**src/rtl/traffic_pkg.sv**
```systemverilog
// Shared phase encodings, lamp patterns and the phase successor rule for the
// two-way intersection sequencer.
package traffic_pkg;

  typedef enum logic [2:0] {
    INIT  = 3'd0,
    NS_G  = 3'd1,
    NS_Y  = 3'd2,
    RED_A = 3'd3,
    EW_G  = 3'd4,
    EW_Y  = 3'd5,
    RED_B = 3'd6,
    FLASH = 3'd7
  } phase_t;

  localparam logic [2:0] LAMP_R   = 3'b100;
  localparam logic [2:0] LAMP_Y   = 3'b010;
  localparam logic [2:0] LAMP_G   = 3'b001;
  localparam logic [2:0] LAMP_OFF = 3'b000;

  // Night mode only diverts at all-red (or INIT/FLASH), so a green always
  // passes through yellow and all-red before flashing starts.
  function automatic phase_t next_phase(input phase_t p, input logic night_mode);
    next_phase = FLASH;
    case (p)
      INIT:    next_phase = night_mode ? FLASH : NS_G;
      NS_G:    next_phase = NS_Y;
      NS_Y:    next_phase = RED_A;
      RED_A:   next_phase = night_mode ? FLASH : EW_G;
      EW_G:    next_phase = EW_Y;
      EW_Y:    next_phase = RED_B;
      RED_B:   next_phase = night_mode ? FLASH : NS_G;
      FLASH:   next_phase = night_mode ? FLASH : RED_B;
      default: next_phase = FLASH;
    endcase
  endfunction

endpackage

```
**src/rtl/traffic_phase_fsm_phase_lamp_decode.sv**
```systemverilog
// Combinational lamp decode: current phase plus flash blink state to one-hot
// {R,Y,G} patterns for both roads.
module phase_lamp_decode
  import traffic_pkg::*;
(
  input  traffic_pkg::phase_t phase,
  input  logic                blink,
  output logic [2:0]          ns_lamp,
  output logic [2:0]          ew_lamp
);

  always_comb begin
    ns_lamp = LAMP_R;
    ew_lamp = LAMP_R;
    case (phase)
      NS_G:  ns_lamp = LAMP_G;
      NS_Y:  ns_lamp = LAMP_Y;
      EW_G:  ew_lamp = LAMP_G;
      EW_Y:  ew_lamp = LAMP_Y;
      FLASH: begin
        ns_lamp = blink ? LAMP_Y : LAMP_OFF;
        ew_lamp = blink ? LAMP_Y : LAMP_OFF;
      end
      default: ;
    endcase
  end

endmodule

```
**src/rtl/traffic_phase_fsm.sv**
```systemverilog
// Intersection phase sequencer: advances on countdown expiry and requests the
// countdown reload for the phase that follows the one just entered.
module traffic_phase_fsm
  import traffic_pkg::*;
#(
  parameter int unsigned COUNT_BITS = 8,
  parameter int unsigned GREEN_T    = 25,
  parameter int unsigned YELLOW_T   = 3,
  parameter int unsigned ALLRED_T   = 2,
  parameter int unsigned FLASH_T    = 1
) (
  input  logic                  clk,
  input  logic                  rst_n,
  input  logic                  tick,
  input  logic                  enable,
  input  logic                  night,
  input  logic                  timeout,
  output logic                  start,
  output logic [COUNT_BITS-1:0] count_from,
  output logic [2:0]            phase,
  output logic [2:0]            ns_lamp,
  output logic [2:0]            ew_lamp
);

  if (COUNT_BITS == 0 || GREEN_T == 0 || YELLOW_T == 0 ||
      ALLRED_T == 0 || FLASH_T == 0) begin : g_param_check
    $error("traffic_phase_fsm: parameters must all be >= 1");
  end

  phase_t state;
  phase_t plan;
  logic   night_q;
  logic   blink;
  logic   latch_pend;
  logic   start_pend;
  logic   enable_q;
  logic   adv;

  function automatic logic [COUNT_BITS-1:0] dur_of(input phase_t p);
    dur_of = '0;
    case (p)
      NS_G, EW_G:   dur_of = COUNT_BITS'(GREEN_T - 1);
      NS_Y, EW_Y:   dur_of = COUNT_BITS'(YELLOW_T - 1);
      RED_A, RED_B: dur_of = COUNT_BITS'(ALLRED_T - 1);
      FLASH:        dur_of = COUNT_BITS'(FLASH_T - 1);
      default:      dur_of = '0;
    endcase
  endfunction

  assign adv   = tick & timeout & enable;
  assign plan  = next_phase(state, night_q);
  assign phase = state;

  // Two-step reload pipeline after each boundary: latch night, then request
  // the reload using the plan derived from the freshly latched night level.
  // enable_q resets high so a release with enable already asserted does not
  // count as an enable rise.
  always_ff @(posedge clk or negedge rst_n) begin
    if (!rst_n) begin
      state      <= INIT;
      night_q    <= 1'b0;
      blink      <= 1'b0;
      latch_pend <= 1'b1;
      start_pend <= 1'b0;
      start      <= 1'b0;
      count_from <= '0;
      enable_q   <= 1'b1;
    end else begin
      enable_q <= enable;
      start    <= 1'b0;

      if (latch_pend) begin
        night_q    <= night;
        latch_pend <= 1'b0;
        start_pend <= 1'b1;
      end

      if (start_pend) begin
        start      <= 1'b1;
        count_from <= dur_of(plan);
        start_pend <= 1'b0;
      end else if (enable && !enable_q) begin
        start <= 1'b1;
      end

      if (adv) begin
        state      <= plan;
        latch_pend <= 1'b1;
        if (plan == FLASH) begin
          blink <= (state == FLASH) ? ~blink : 1'b0;
        end
      end
    end
  end

  phase_lamp_decode u_decode (
    .phase   (state),
    .blink   (blink),
    .ns_lamp (ns_lamp),
    .ew_lamp (ew_lamp)
  );

  a_no_double_green : assert property (
    @(posedge clk) disable iff (!rst_n)
    !((ns_lamp == LAMP_G) && (ew_lamp == LAMP_G))
  );

endmodule

```
**config.mk**
```make
export PLATFORM = ihp-sg13g2
export DESIGN_NAME = traffic_phase_fsm
export DESIGN_NICKNAME = d
export VERILOG_FILES = /design/src/rtl/traffic_pkg.sv /design/src/rtl/traffic_phase_fsm_phase_lamp_decode.sv /design/src/rtl/traffic_phase_fsm.sv
export SDC_FILE = /design/constraint.sdc
export NUM_CORES = 1
export LEC_CHECK = 0
export CAP_MARGIN = 15
export CORE_AREA = 20 20 83 86
export DETAILED_ROUTE_END_ITERATION = 8
export DIE_AREA = 0 0 103 106
export DONT_BUFFER_PORTS = 1
export REMOVE_ABC_BUFFERS = 1
export SLEW_MARGIN = 20
export SYNTH_ARGS = -nofsm -noshare
export SYNTH_HDL_FRONTEND = slang
export SYNTH_SLANG_ARGS = --single-unit
export TNS_END_PERCENT = 30
```
**constraint.sdc**
```tcl
create_clock -name clk -period 1 [get_ports clk]
set_input_delay 0.05 -clock clk [delete_from_list [all_inputs] [get_ports clk]]
set_output_delay 0.05 -clock clk [all_outputs]
set_load 0.05 [all_outputs]
```
# Word-level counts from Yosys, hierarchy flattened
# Cells that the tools add are included.
# word_totals
regBits,17
in_bits,6
out_inout_bits,18
word_cells,47
# classes
n_eq_ne,14
mux,14
bitwise,3
n_reduce_logical,8
# op_table
op,n
$eq A3 B3 Y1 const B,8
$pmux W3 S7,1
$pmux W3 S3,2
$pmux W5 S3,1
$eq A3 B2 Y1 const B,4
$reduce_or A2 Y1,4
$mux W1,7
$eq A3 B1 Y1 const B,2
$mux W2,2
$logic_not A3 Y1,1
$mux W3,1
$and A1 B1 Y1,2
$reduce_and A2 Y1,1
$logic_and A1 B1 Y1,1
$logic_not A1 Y1,1
$not A1 Y1,1

# Longest topological paths before layout
# Gate-level depths: netlist (run 1).
# logic_depth
ltp_word,6
mapped_depth,4
mapped_depth_nobuf,3

# Hierarchy
# A second synthesis (run 1) with hierarchy kept.
# unflattened
cells_unflattened,75
area_unflattened_um2,1210.2
# modules_own_cells
module,instances,cells_each,area_per_inst_um2,seq_area_each_um2
traffic_phase_fsm,1,61,1081.4,587.9
phase_lamp_decode,1,14,128.8,0.0

# Least setup slack after synthesis (run 1)
# OpenSTA, ideal clock, no wires.
# synth_timing
kind,register -> output
from,register state[0] (netlist: phase[0])
to,output ns_lamp[1]
t_arrival_ns,0.981
t_required_ns,0.950
setup_slack_ns,-0.031
path_stages_with_launch,5
path_buffers,1
path_cell_list,dfrbpq_1 -> buf_8 -> and2_1 -> a21oi_1 -> nor2_1
# synth_between
elab_chain_cells,2
word_cells_on_any_way,4
classes_between,3 x eq/ne; 1 x mux
# synth_rtl
element,line,source
from (decl),traffic_phase_fsm.sv:30,phase_t state;
from (signal assigned),traffic_phase_fsm.sv:87,state <= plan;
"$eq A3 B3 Y1, or another cell as far along",traffic_phase_fsm_phase_lamp_decode.sv:15,case (phase)
$pmux W3 S3 (*),traffic_phase_fsm_phase_lamp_decode.sv:15,
to (decl),traffic_phase_fsm.sv:21,"output logic [2:0] ns_lamp,"
# Every way passes the cells marked *; elsewhere a longest branch is shown, timed or not.

# Worst setup path in the final report (run 1)
# layout_timing
from,register state[0] (netlist: phase[0])
to,output ns_lamp[2]
# Same word-level chain as after synthesis.

==> qor.yml, run 1 <==
io_pins: 24
setup-violations-final: 0
status: "completed"
nNetsFinal: 106
cts.reportedPaths.clkPinSlew_ns: 0.07
yosysWarnings: 1
clk_latency_ns: 0.17
yosysUniqueCellTypes: 24
synthMostInstantiatedCell: "dfrbpq_1"
p_leak_uw: 0.151
peakVddDrop_mv: 6.95
postLayoutCellArea_sq_um: 1470
combPwrFrac_pct: 50.6
portBuffers: 0
ant_nets: 0
arrival_ns: 0.90
finish.utilization_pct: 38.9
wire_per_inst_um: 24.3
holdCritPathClass: "in2reg"
place_congestion: 0.509
gr-usage-all-layers_pct: 3.15
grt_pass1_wl_mm: 3.70
synth_top_area_cell: "dfrbpq_1"
post-route-drc-count: 0
post_dp_cell_area_sq_um: 1370
cp.required_ns: 0.95
max_slew_margin_pct: 89.7
cts_tree: "built"
seqPwrFrac_pct: 41.5
overflow: 0
place_hpwl_mm: 1.87
worst_pin_slew_ns: 0.259
final_layout_size_suffix_gt1_share_pct: 17.3
p_clk_share_pct: 7.9
p_int_uw: 1210
cap_violations: 0
cp_max_fo: 8
routed_wirelength_mm: 2.38
antenna_cells: 0
h-tree-depth: 1
switching_share_pct: 39.1
n_fill_cell: 249
die_x_um: 103
synth_top_cell_area_share_pct: 47.6
cp_top_family: "buffers and inverters"
p_sw_uw: 776
synth-seq-cells: 12
grt_pass1_vias: 567
path_buf_inv: 2
drt_iter0_markers: 30
areaGrowthSynthToFinish_pct: 18.9
worst_slack_ns: 0.0543
critPathMaxStageDelay_ns: 0.22
period_share_pct: 94.6
synth-main-ff-cell: "dfrbpq_1"
dp_slack_ns: 0.161
firstDrtPassIters: 2
vias_per_cell: 5.79
antenna_found_initial: 0
power.total_uw: 1990
finalSetupTns_ns: 0
ys_seq_area_share_pct: 47.6
fp.dieH_um: 106
postSynthAreaPerCell_sq_um: 15.8
grt_max_degree: 13
hold_viol: 0
cts-buffers-inserted: 3
num_vias: 567
finalCriticalPeriod_ns: 0.946
slew_viol_final: 0
synth_area_leaders: "dfrbpq_1, a21oi_1, nor2_1"
synthCells: 78
clk_path_buf_depth: 2
core-area_sq_um: 3770
cp-end-kind: "primary output"
cts_root_buf: "buf_2"
taps: 0
die_area_sq_um: 10900
ys_top_cells_by_count: "dfrbpq_1, a21oi_1, nor2_1, buf_1"
cp-start-kind: "flip-flop"
drv_fanout: 0
cp_cell_sequence: "buf_2, and2_1, o21ai_1, buf_8"
critical_path_class: "reg2out"
core.rowCount: 16
p_per_area_nw_per_um2: 1350
cts_sinks: 12
cpMaxStageDelayCell: "dfrbpq_2"
clock_skew_ns: 0.00672
syn_area_sq_um: 1240
max_freq_ghz: 1.06
initial_utilization_pct: 32.7
-- area by class of cell --
type                            count  area [sq um]  share of cell area, %
Sequential cell                    12           591                   40.2
Multi-Input combinational cell     50           494                   33.6
Timing Repair Buffer               24           301                   20.5
Tie cell                            4          29.0                   1.98
Clock buffer                        3          27.2                   1.85
Inverter                            5          27.2                   1.85
-- power groups by stage --
| stage | Clock [uW] | Combinational (uW) | Sequential (uW) |
|---|---|---|---|
| detailed placement | 0 | 975 | 831 |
| global placement | 0 | 965 | 828 |
| finish | 157 | 1010 | 825 |
| CTS | 162 | 994 | 819 |
| global route | 176 | 1080 | 833 |
| floorplan | 0 | 436 | 1020 |
-- worst paths after layout --
path,startpoint,to,slack (ns),depth (start not counted)
setup / recovery,phase[0],ns_lamp[2],0.05,4
setup reg to reg,phase[0],blink,0.22,4
min in group asynchronous,rst_n,phase[0],0.53,2
max in group asynchronous,rst_n,enable_q,0.35,2
hold / removal,enable,latch_pend,0.07,1
hold reg to reg,latch_pend,start_pend,0.26,1
-- registers in the layout (all words and copies together) (netlist names) --
register / flops
enable_q: 1
phase: 3
count_from: 3
night_q: 1
latch_pend: 1
start_pend: 1
start: 1
blink: 1
-- worst reg2reg max path, delay by kind of cell (launching register included) --
family        cells  stage delay [ns]
buf+inv           1             0.13
flops             1             0.23
simple gates      3             0.32
-- timing repair --
item,4_1_cts,5_1_grt
pin swaps,0,1
hold buffers,2,1
gates resized for setup,1,4
setup endpoints to repair,1,4
endpoints found under the hold margin,14,1
setup buffers,0,0
-- cells by family (layout without fill, tap and decap cells) --
kind of cell | after synthesis | in the layout | synth area share [%]
other cells | 1 | 4 | 0.587
mux | 2 | 2 | 2.94
flops | 12 | 12 | 47.6
compound gates | 16 | 16 | 13.4
simple gates | 32 | 32 | 23.6
buf+inv | 15 | 32 | 11.9
-- cell usage in the layout (no fill, tap or decap), types with 3 or more instances in the layout --
cell type	n
dlygate4sd3_1	3
buf_2	5
nand2b_1	3
a21oi_1	7
nor2b_1	3
tielo	4
o21ai_1	3
nor2_1	7
inv_1	5
buf_8	5
dfrbpq_1	10
buf_1	12
a22oi_1	3
and2_1	4
nand2_1	5
-- per-stage QoR --
step / hold WS [ns] / std cells
finish: 0.0724 / 98
global route: 0.0689 / 98
CTS: 0.000236 / 95
detailed placement: 0.103 / 90
global placement: 0.102 / 90
floorplan: 0.101 / 71
-- metal layers --
layer	track usage, %	wire length, um	up-vias
Metal1	-	-	304
Metal2	7.91	1200	257
Metal3	5.10	1150	6
Metal4	0	26	0
Metal5	0	0	-
No activity file was read; power rests on OpenSTA's default activity.
==> run 2: changes to the inputs <==
Settings changed: ABC_AREA from default to 1, RECOVER_POWER from default to 50.
==> run 2 against run 1 <==
Compared with the run above: fmax up 3.5%; combinational power about the same; critical path type is now reg2reg; critical path depth up 6; worst setup slack better by 0.032 ns; sequential cell count unchanged; highest routed layer unchanged; register-to-register slack worse by 0.13 ns; critical endpoint is now blink.
==> qor.yml, run 2 <==
peakVddDrop_mv: 15.6
cp-end-kind: "flip-flop"
worst_pin_slew_ns: 0.417
core.rowCount: 16
drv_fanout: 0
critical_path_class: "reg2reg"
cts.reportedPaths.clkPinSlew_ns: 0.07
cts_tree: "built"
worst_slack_ns: 0.0865
synth_area_leaders: "dfrbpq_1, nand2_1, inv_1"
cp_max_fo: 4
metal2_length_mm: 1.13
drt_iter0_markers: 29
nNetsFinal: 106
synth_xor_area_share_pct: 0
io_pins: 24
cts-buffers-inserted: 3
die_x_um: 103
synthSimpleGateAreaFrac_pct: 25.2
mostFrequentLayoutCells: "nand2_1, buf_1, inv_1, dfrbpq_1, nand3_1"
grt_pass1_wl_mm: 3.59
final_layout_size_suffix_gt1_share_pct: 22.4
synthMostInstantiatedCell: "nand2_1"
ant_nets: 0
antenna_cells: 0
period_share_pct: 91.3
portBuffers: 0
max_freq_ghz: 1.09
top_layer_used: "Metal4"
firstDrtPassIters: 3
synthCells: 76
r2r_cells: 10
grt_max_degree: 13
place_hpwl_mm: 1.72
h-tree-depth: 1
grt_pass1_vias: 534
postLayoutCellArea_sq_um: 1380
die_area_sq_um: 10900
hold_slack_ns: 0.0156
wl_metal3_mm: 1.06
post_dp_cell_area_sq_um: 1250
setup-violations-final: 0
cts_root_buf: "buf_2"
ys_top_cells_by_count: "nand2_1, dfrbpq_1, inv_1, nand3_1"
holdCritPathClass: "in2reg"
cp.required_ns: 1.05
dp_slack_ns: 0.0713
min_from: "night"
hold_viol: 0
wire_per_inst_um: 22.3
slew_viol_final: 0
wl_metal4_um: 1
reg2reg_slack_ns: 0.09
r2r-start: "phase[0]"
p_leak_uw: 0.157
routed_wirelength_mm: 2.19
place_congestion: 0.501
syn_area_sq_um: 1120
finalCriticalPeriod_ns: 0.913
post-route-drc-count: 0
max_slew_margin_pct: 83.4
clk_latency_ns: 0.16
final_common_cell: "nand2_1"
hold_path_depth: 1
reg2reg_to: "blink"
cts_sinks: 12
arrival_ns: 0.97
clock_skew_ns: 0.00329
vias_per_cell: 5.34
clk_path_buf_depth: 2
synth-compound-area-share_pct: 7.95
cp-start-kind: "flip-flop"
yosysWarnings: 1
status: "completed"
taps: 0
postSynthAreaPerCell_sq_um: 14.7
synth-main-ff-cell: "dfrbpq_1"
synth_top_cell_area_share_pct: 52.6
min_to: "night_q"
ys_seq_area_share_pct: 52.6
synth_comb_area_leader: "simple AND/OR/NAND/NOR gates"
areaGrowthSynthToFinish_pct: 23.4
yosysUniqueCellTypes: 19
overflow: 0
cap_violations: 0
num_vias: 523
synth_top_area_cell: "dfrbpq_1"
p_per_area_nw_per_um2: 1490
fp.dieH_um: 106
synth.mux.area_fraction_pct: 3.25
antenna_found_initial: 0
synth-seq-cells: 12
rsz0062_at_grt: "yes"
core-area_sq_um: 3770
initial_utilization_pct: 29.6
gr-usage-all-layers_pct: 3.01
[run 2: cell types whose count changed after synthesis, sizes merged, moves of 3 or more]
| cell | before | now |
|---|---|---|
| nor2b | 5 | 2 |
| inv | 5 | 13 |
| and2 | 4 | 0 |
| nand3 | 2 | 6 |
| buf | 10 | 5 |
| a21oi | 7 | 1 |
| nand2 | 5 | 19 |
[run 2: power breakdown]
group	total (uW)	switching [uW]	internal [uW]
combinational	1000	694	307
sequential	903	75.8	828
clock	150	89.7	60.0
[run 2: cells by family after synthesis]
logic type / after synthesis
multiplexers: 2
flip-flops: 12
other: 1
buffers and inverters: 18
AND/OR/NAND/NOR: 34
AO/OA/AOI/OAI: 9
[run 2: layout make-up]
| class | count | area (sq um) |
|---|---|---|
| inverters | 13 | 81.6 |
| clock buffers | 3 | 27.2 |
| repair buffers | 21 | 238 |
| flip-flops and latches | 12 | 593 |
| tie cells | 4 | 29.0 |
| multi-input cells | 45 | 410 |
| fillers | 245 | 2400 |
[run 2: stage by stage]
| stage | instances | setup TNS (ns) | power [uW] | util (%) |
|---|---|---|---|---|
| floorplan | 74 | -0.769 | 1580 | - |
| global placement | 88 | 0 | 1860 | 33.2 |
| detailed placement | 88 | 0 | 1860 | 33.2 |
| CTS | 94 | 0 | 2050 | 35.3 |
| global route | 98 | -0.0122 | 2180 | 36.5 |
| finish | 98 | 0 | 2050 | 36.5 |
[run 2: per-layer routing]
metal	vias to the layer above	global-route usage (%)
Metal2	239	7.63
Metal5	-	0
Metal1	282	-
Metal4	0	0.0460
Metal3	2	4.77
[run 2: what timing repair did]
action / in CTS / in global routing
hold endpoints to repair: 13 / 1
setup endpoints to repair: 2 / 3
hold buffers: 2 / 1
setup buffers: 1 / 1
pin swaps: 1 / 1
cloned: 0 / 0
resized for setup: 2 / 5
[run 2: how the worst max path moves through the flow]
stage	from	to	slack, ns	depth (start not counted)
finish	phase[0]	blink	0.09	10
detailed placement	phase[1]	blink	0.07	9
global route	phase[1]	ew_lamp[1]	-0.01	5
floorplan	phase[0]	blink	-0.23	10
CTS	phase[0]	ew_lamp[1]	0.01	5
global placement	phase[1]	blink	0.10	9
[run 2: worst max-delay path, stage by stage, from the launching register on]
cell,delay [ns]
dfrbpq_2,0.21
buf_1,0.09
nor2_2,0.07
nor2b_1,0.05
nand2_1,0.04
nand2_1,0.06
nor2b_1,0.08
nand2_2,0.09
nand2_1,0.04
nand2_1,0.05
nand2_1,0.03
==> run 3: changes to the inputs <==
Settings changed: CTS_BUF_LIST from default to sg13g2_buf_8 sg13g2_buf_16, CTS_CLUSTER_DIAMETER from default to 60.
==> run 3 against run 2 <==
Compared with the run above: fmax increased by 1.4%; die area did not move; worst setup slack improved by 0.012 ns; clock power up 120%; clock skew fell by 0.0028 ns; count of clock-buffer cells in the layout did not move; sequential share of layout area up 0.79 points; power is 6.8% higher; first-iteration DRC count grew 55%; global-route usage hardly changed; register-to-register slack about the same; sequential power rose by 2.5%; critical endpoint unchanged; highest routed layer is now Metal3.
==> qor.yml, run 3 (synthesis results as in run 2) <==
grt_pass1_wl_mm: 3.51
setup-violations-final: 0
drv_fanout: 0
io_pins: 24
dp_cells: 88
overflow: 0
portBuffers: 0
clk_latency_ns: 0.13
final_layout_size_suffix_gt1_share_pct: 20.7
core.rowCount: 16
p_leak_uw: 0.159
status: "completed"
finalSetupTns_ns: 0
wire_per_inst_um: 22.8
p_per_area_nw_per_um2: 1630
cts_root_buf: "buf_8"
areaGrowthSynthToFinish_pct: 20.8
routed_wirelength_mm: 2.10
cp-start-kind: "flip-flop"
mostFrequentLayoutCells: "nand2_1, dfrbpq_1, inv_1, buf_1, nand3_1"
arrival_ns: 0.91
antenna_found_initial: 0
cts_tree: "built"
period_share_pct: 90.1
cp_max_fo: 6
final_common_cell: "nand2_1"
antenna_cells: 0
place_hpwl_mm: 1.72
max_freq_ghz: 1.11
cts_sinks: 12
cp.required_ns: 1.01
cp-end-kind: "flip-flop"
cap_violations: 0
multi_input_area_sq_um: 410
critical_path_class: "reg2reg"
grt_max_degree: 13
slew_viol_final: 0
die_area_sq_um: 10900
crit_start: "phase[2]"
holdCritPathClass: "in2async"
taps: 0
worst_slack_ns: 0.0988
num_vias: 480
vias_per_cell: 5.22
metal2_length_mm: 1.07
initial_utilization_pct: 29.6
finish.utilization_pct: 35.8
finalCriticalPeriod_ns: 0.901
core-area_sq_um: 3770
nNetsFinal: 100
drt_iter0_markers: 45
fp.dieH_um: 106
post-route-drc-count: 0
cts.reportedPaths.clkPinSlew_ns: 0.03
peakVddDrop_mv: 15.4
worst_pin_slew_ns: 0.235
clock_skew_ns: 0.000459
ant_nets: 0
gr-usage-all-layers_pct: 3.04
n_fill_cell: 245
dp_slack_ns: 0.0713
place_congestion: 0.501
hold_viol: 0
firstDrtPassIters: 4
fin_cells: 92
wl_metal3_mm: 1.02
h-tree-depth: 1
rsz0062_at_grt: "no"
r2r-start: "phase[2]"
clk_path_buf_depth: 2
die_x_um: 103
seqCellArea_sq_um: 591
reg2reg_slack_ns: 0.1
postLayoutCellArea_sq_um: 1350
post_dp_cell_area_sq_um: 1250
wl_metal4_um: 0
cts-buffers-inserted: 3
top_layer_used: "Metal3"
grt_pass1_vias: 523
max_slew_margin_pct: 90.6
-- run 3: changes by cell type in the layout (fill, tap and decap cells not counted) --
cell           change
buf_1              -2
buf_2              -4
buf_4              -1
buf_8              +3
dfrbpq_1           +1
dfrbpq_2           -1
dlygate4sd3_1      -2
-- run 3: repair_timing --
action                                  4_1_cts  5_1_grt
hold buffers                                  1        0
endpoints found under the hold margin         1        0
endpoints found under the setup margin        1        4
setup buffers                                 0        0
pin swaps                                     0        1
resized for setup                             1        3
-- run 3: layout make-up --
class	count	share of cell area (%)
Clock buffer	3	5.24
Tie cell	4	2.15
Timing Repair Buffer	15	12.4
Multi-Input combinational cell	45	30.4
Inverter	13	6.05
Sequential cell	12	43.8
-- run 3: path summary, 6_finish.rpt --
kind	cells past startpoint	endpoint
worst max register to register	9	blink
worst min register to register	1	start_pend
worst min-delay path	0	count_from[0]
min in group clk	1	start
worst max-delay path	9	blink
max in group asynchronous	0	latch_pend
-- run 3: metrics by stage --
step / power [uW] / hold WS (ns)
5_1_grt: 2320 / 0.0136
4_1_cts: 2210 / 0.0198
6_report: 2190 / 0.0195
3_3_place_gp: 1860 / 0.102
3_5_place_dp: 1860 / 0.103
2_1_floorplan: 1580 / 0.101
-- run 3: power breakdown --
group,switching (uW),internal (uW)
Clock,112,221
Sequential,94.8,832
Combinational,657,278
Total,864,1330
-- run 3: critical path, stage by stage (launching register included) --
cell	delay, ns
dfrbpq_1	0.25
inv_4	0.06
nor2b_1	0.08
nand2_1	0.04
nand2_1	0.06
nor2b_1	0.08
nand2_2	0.09
nand2_1	0.04
nand2_1	0.05
nand2_1	0.03
-- run 3: routing by layer --
layer / vias to the layer above / GRT usage [%]
Metal1: 270 / -
Metal2: 210 / 7.86
Metal3: 0 / 4.74
Metal4: 0 / 0.0460
Metal5: - / 0
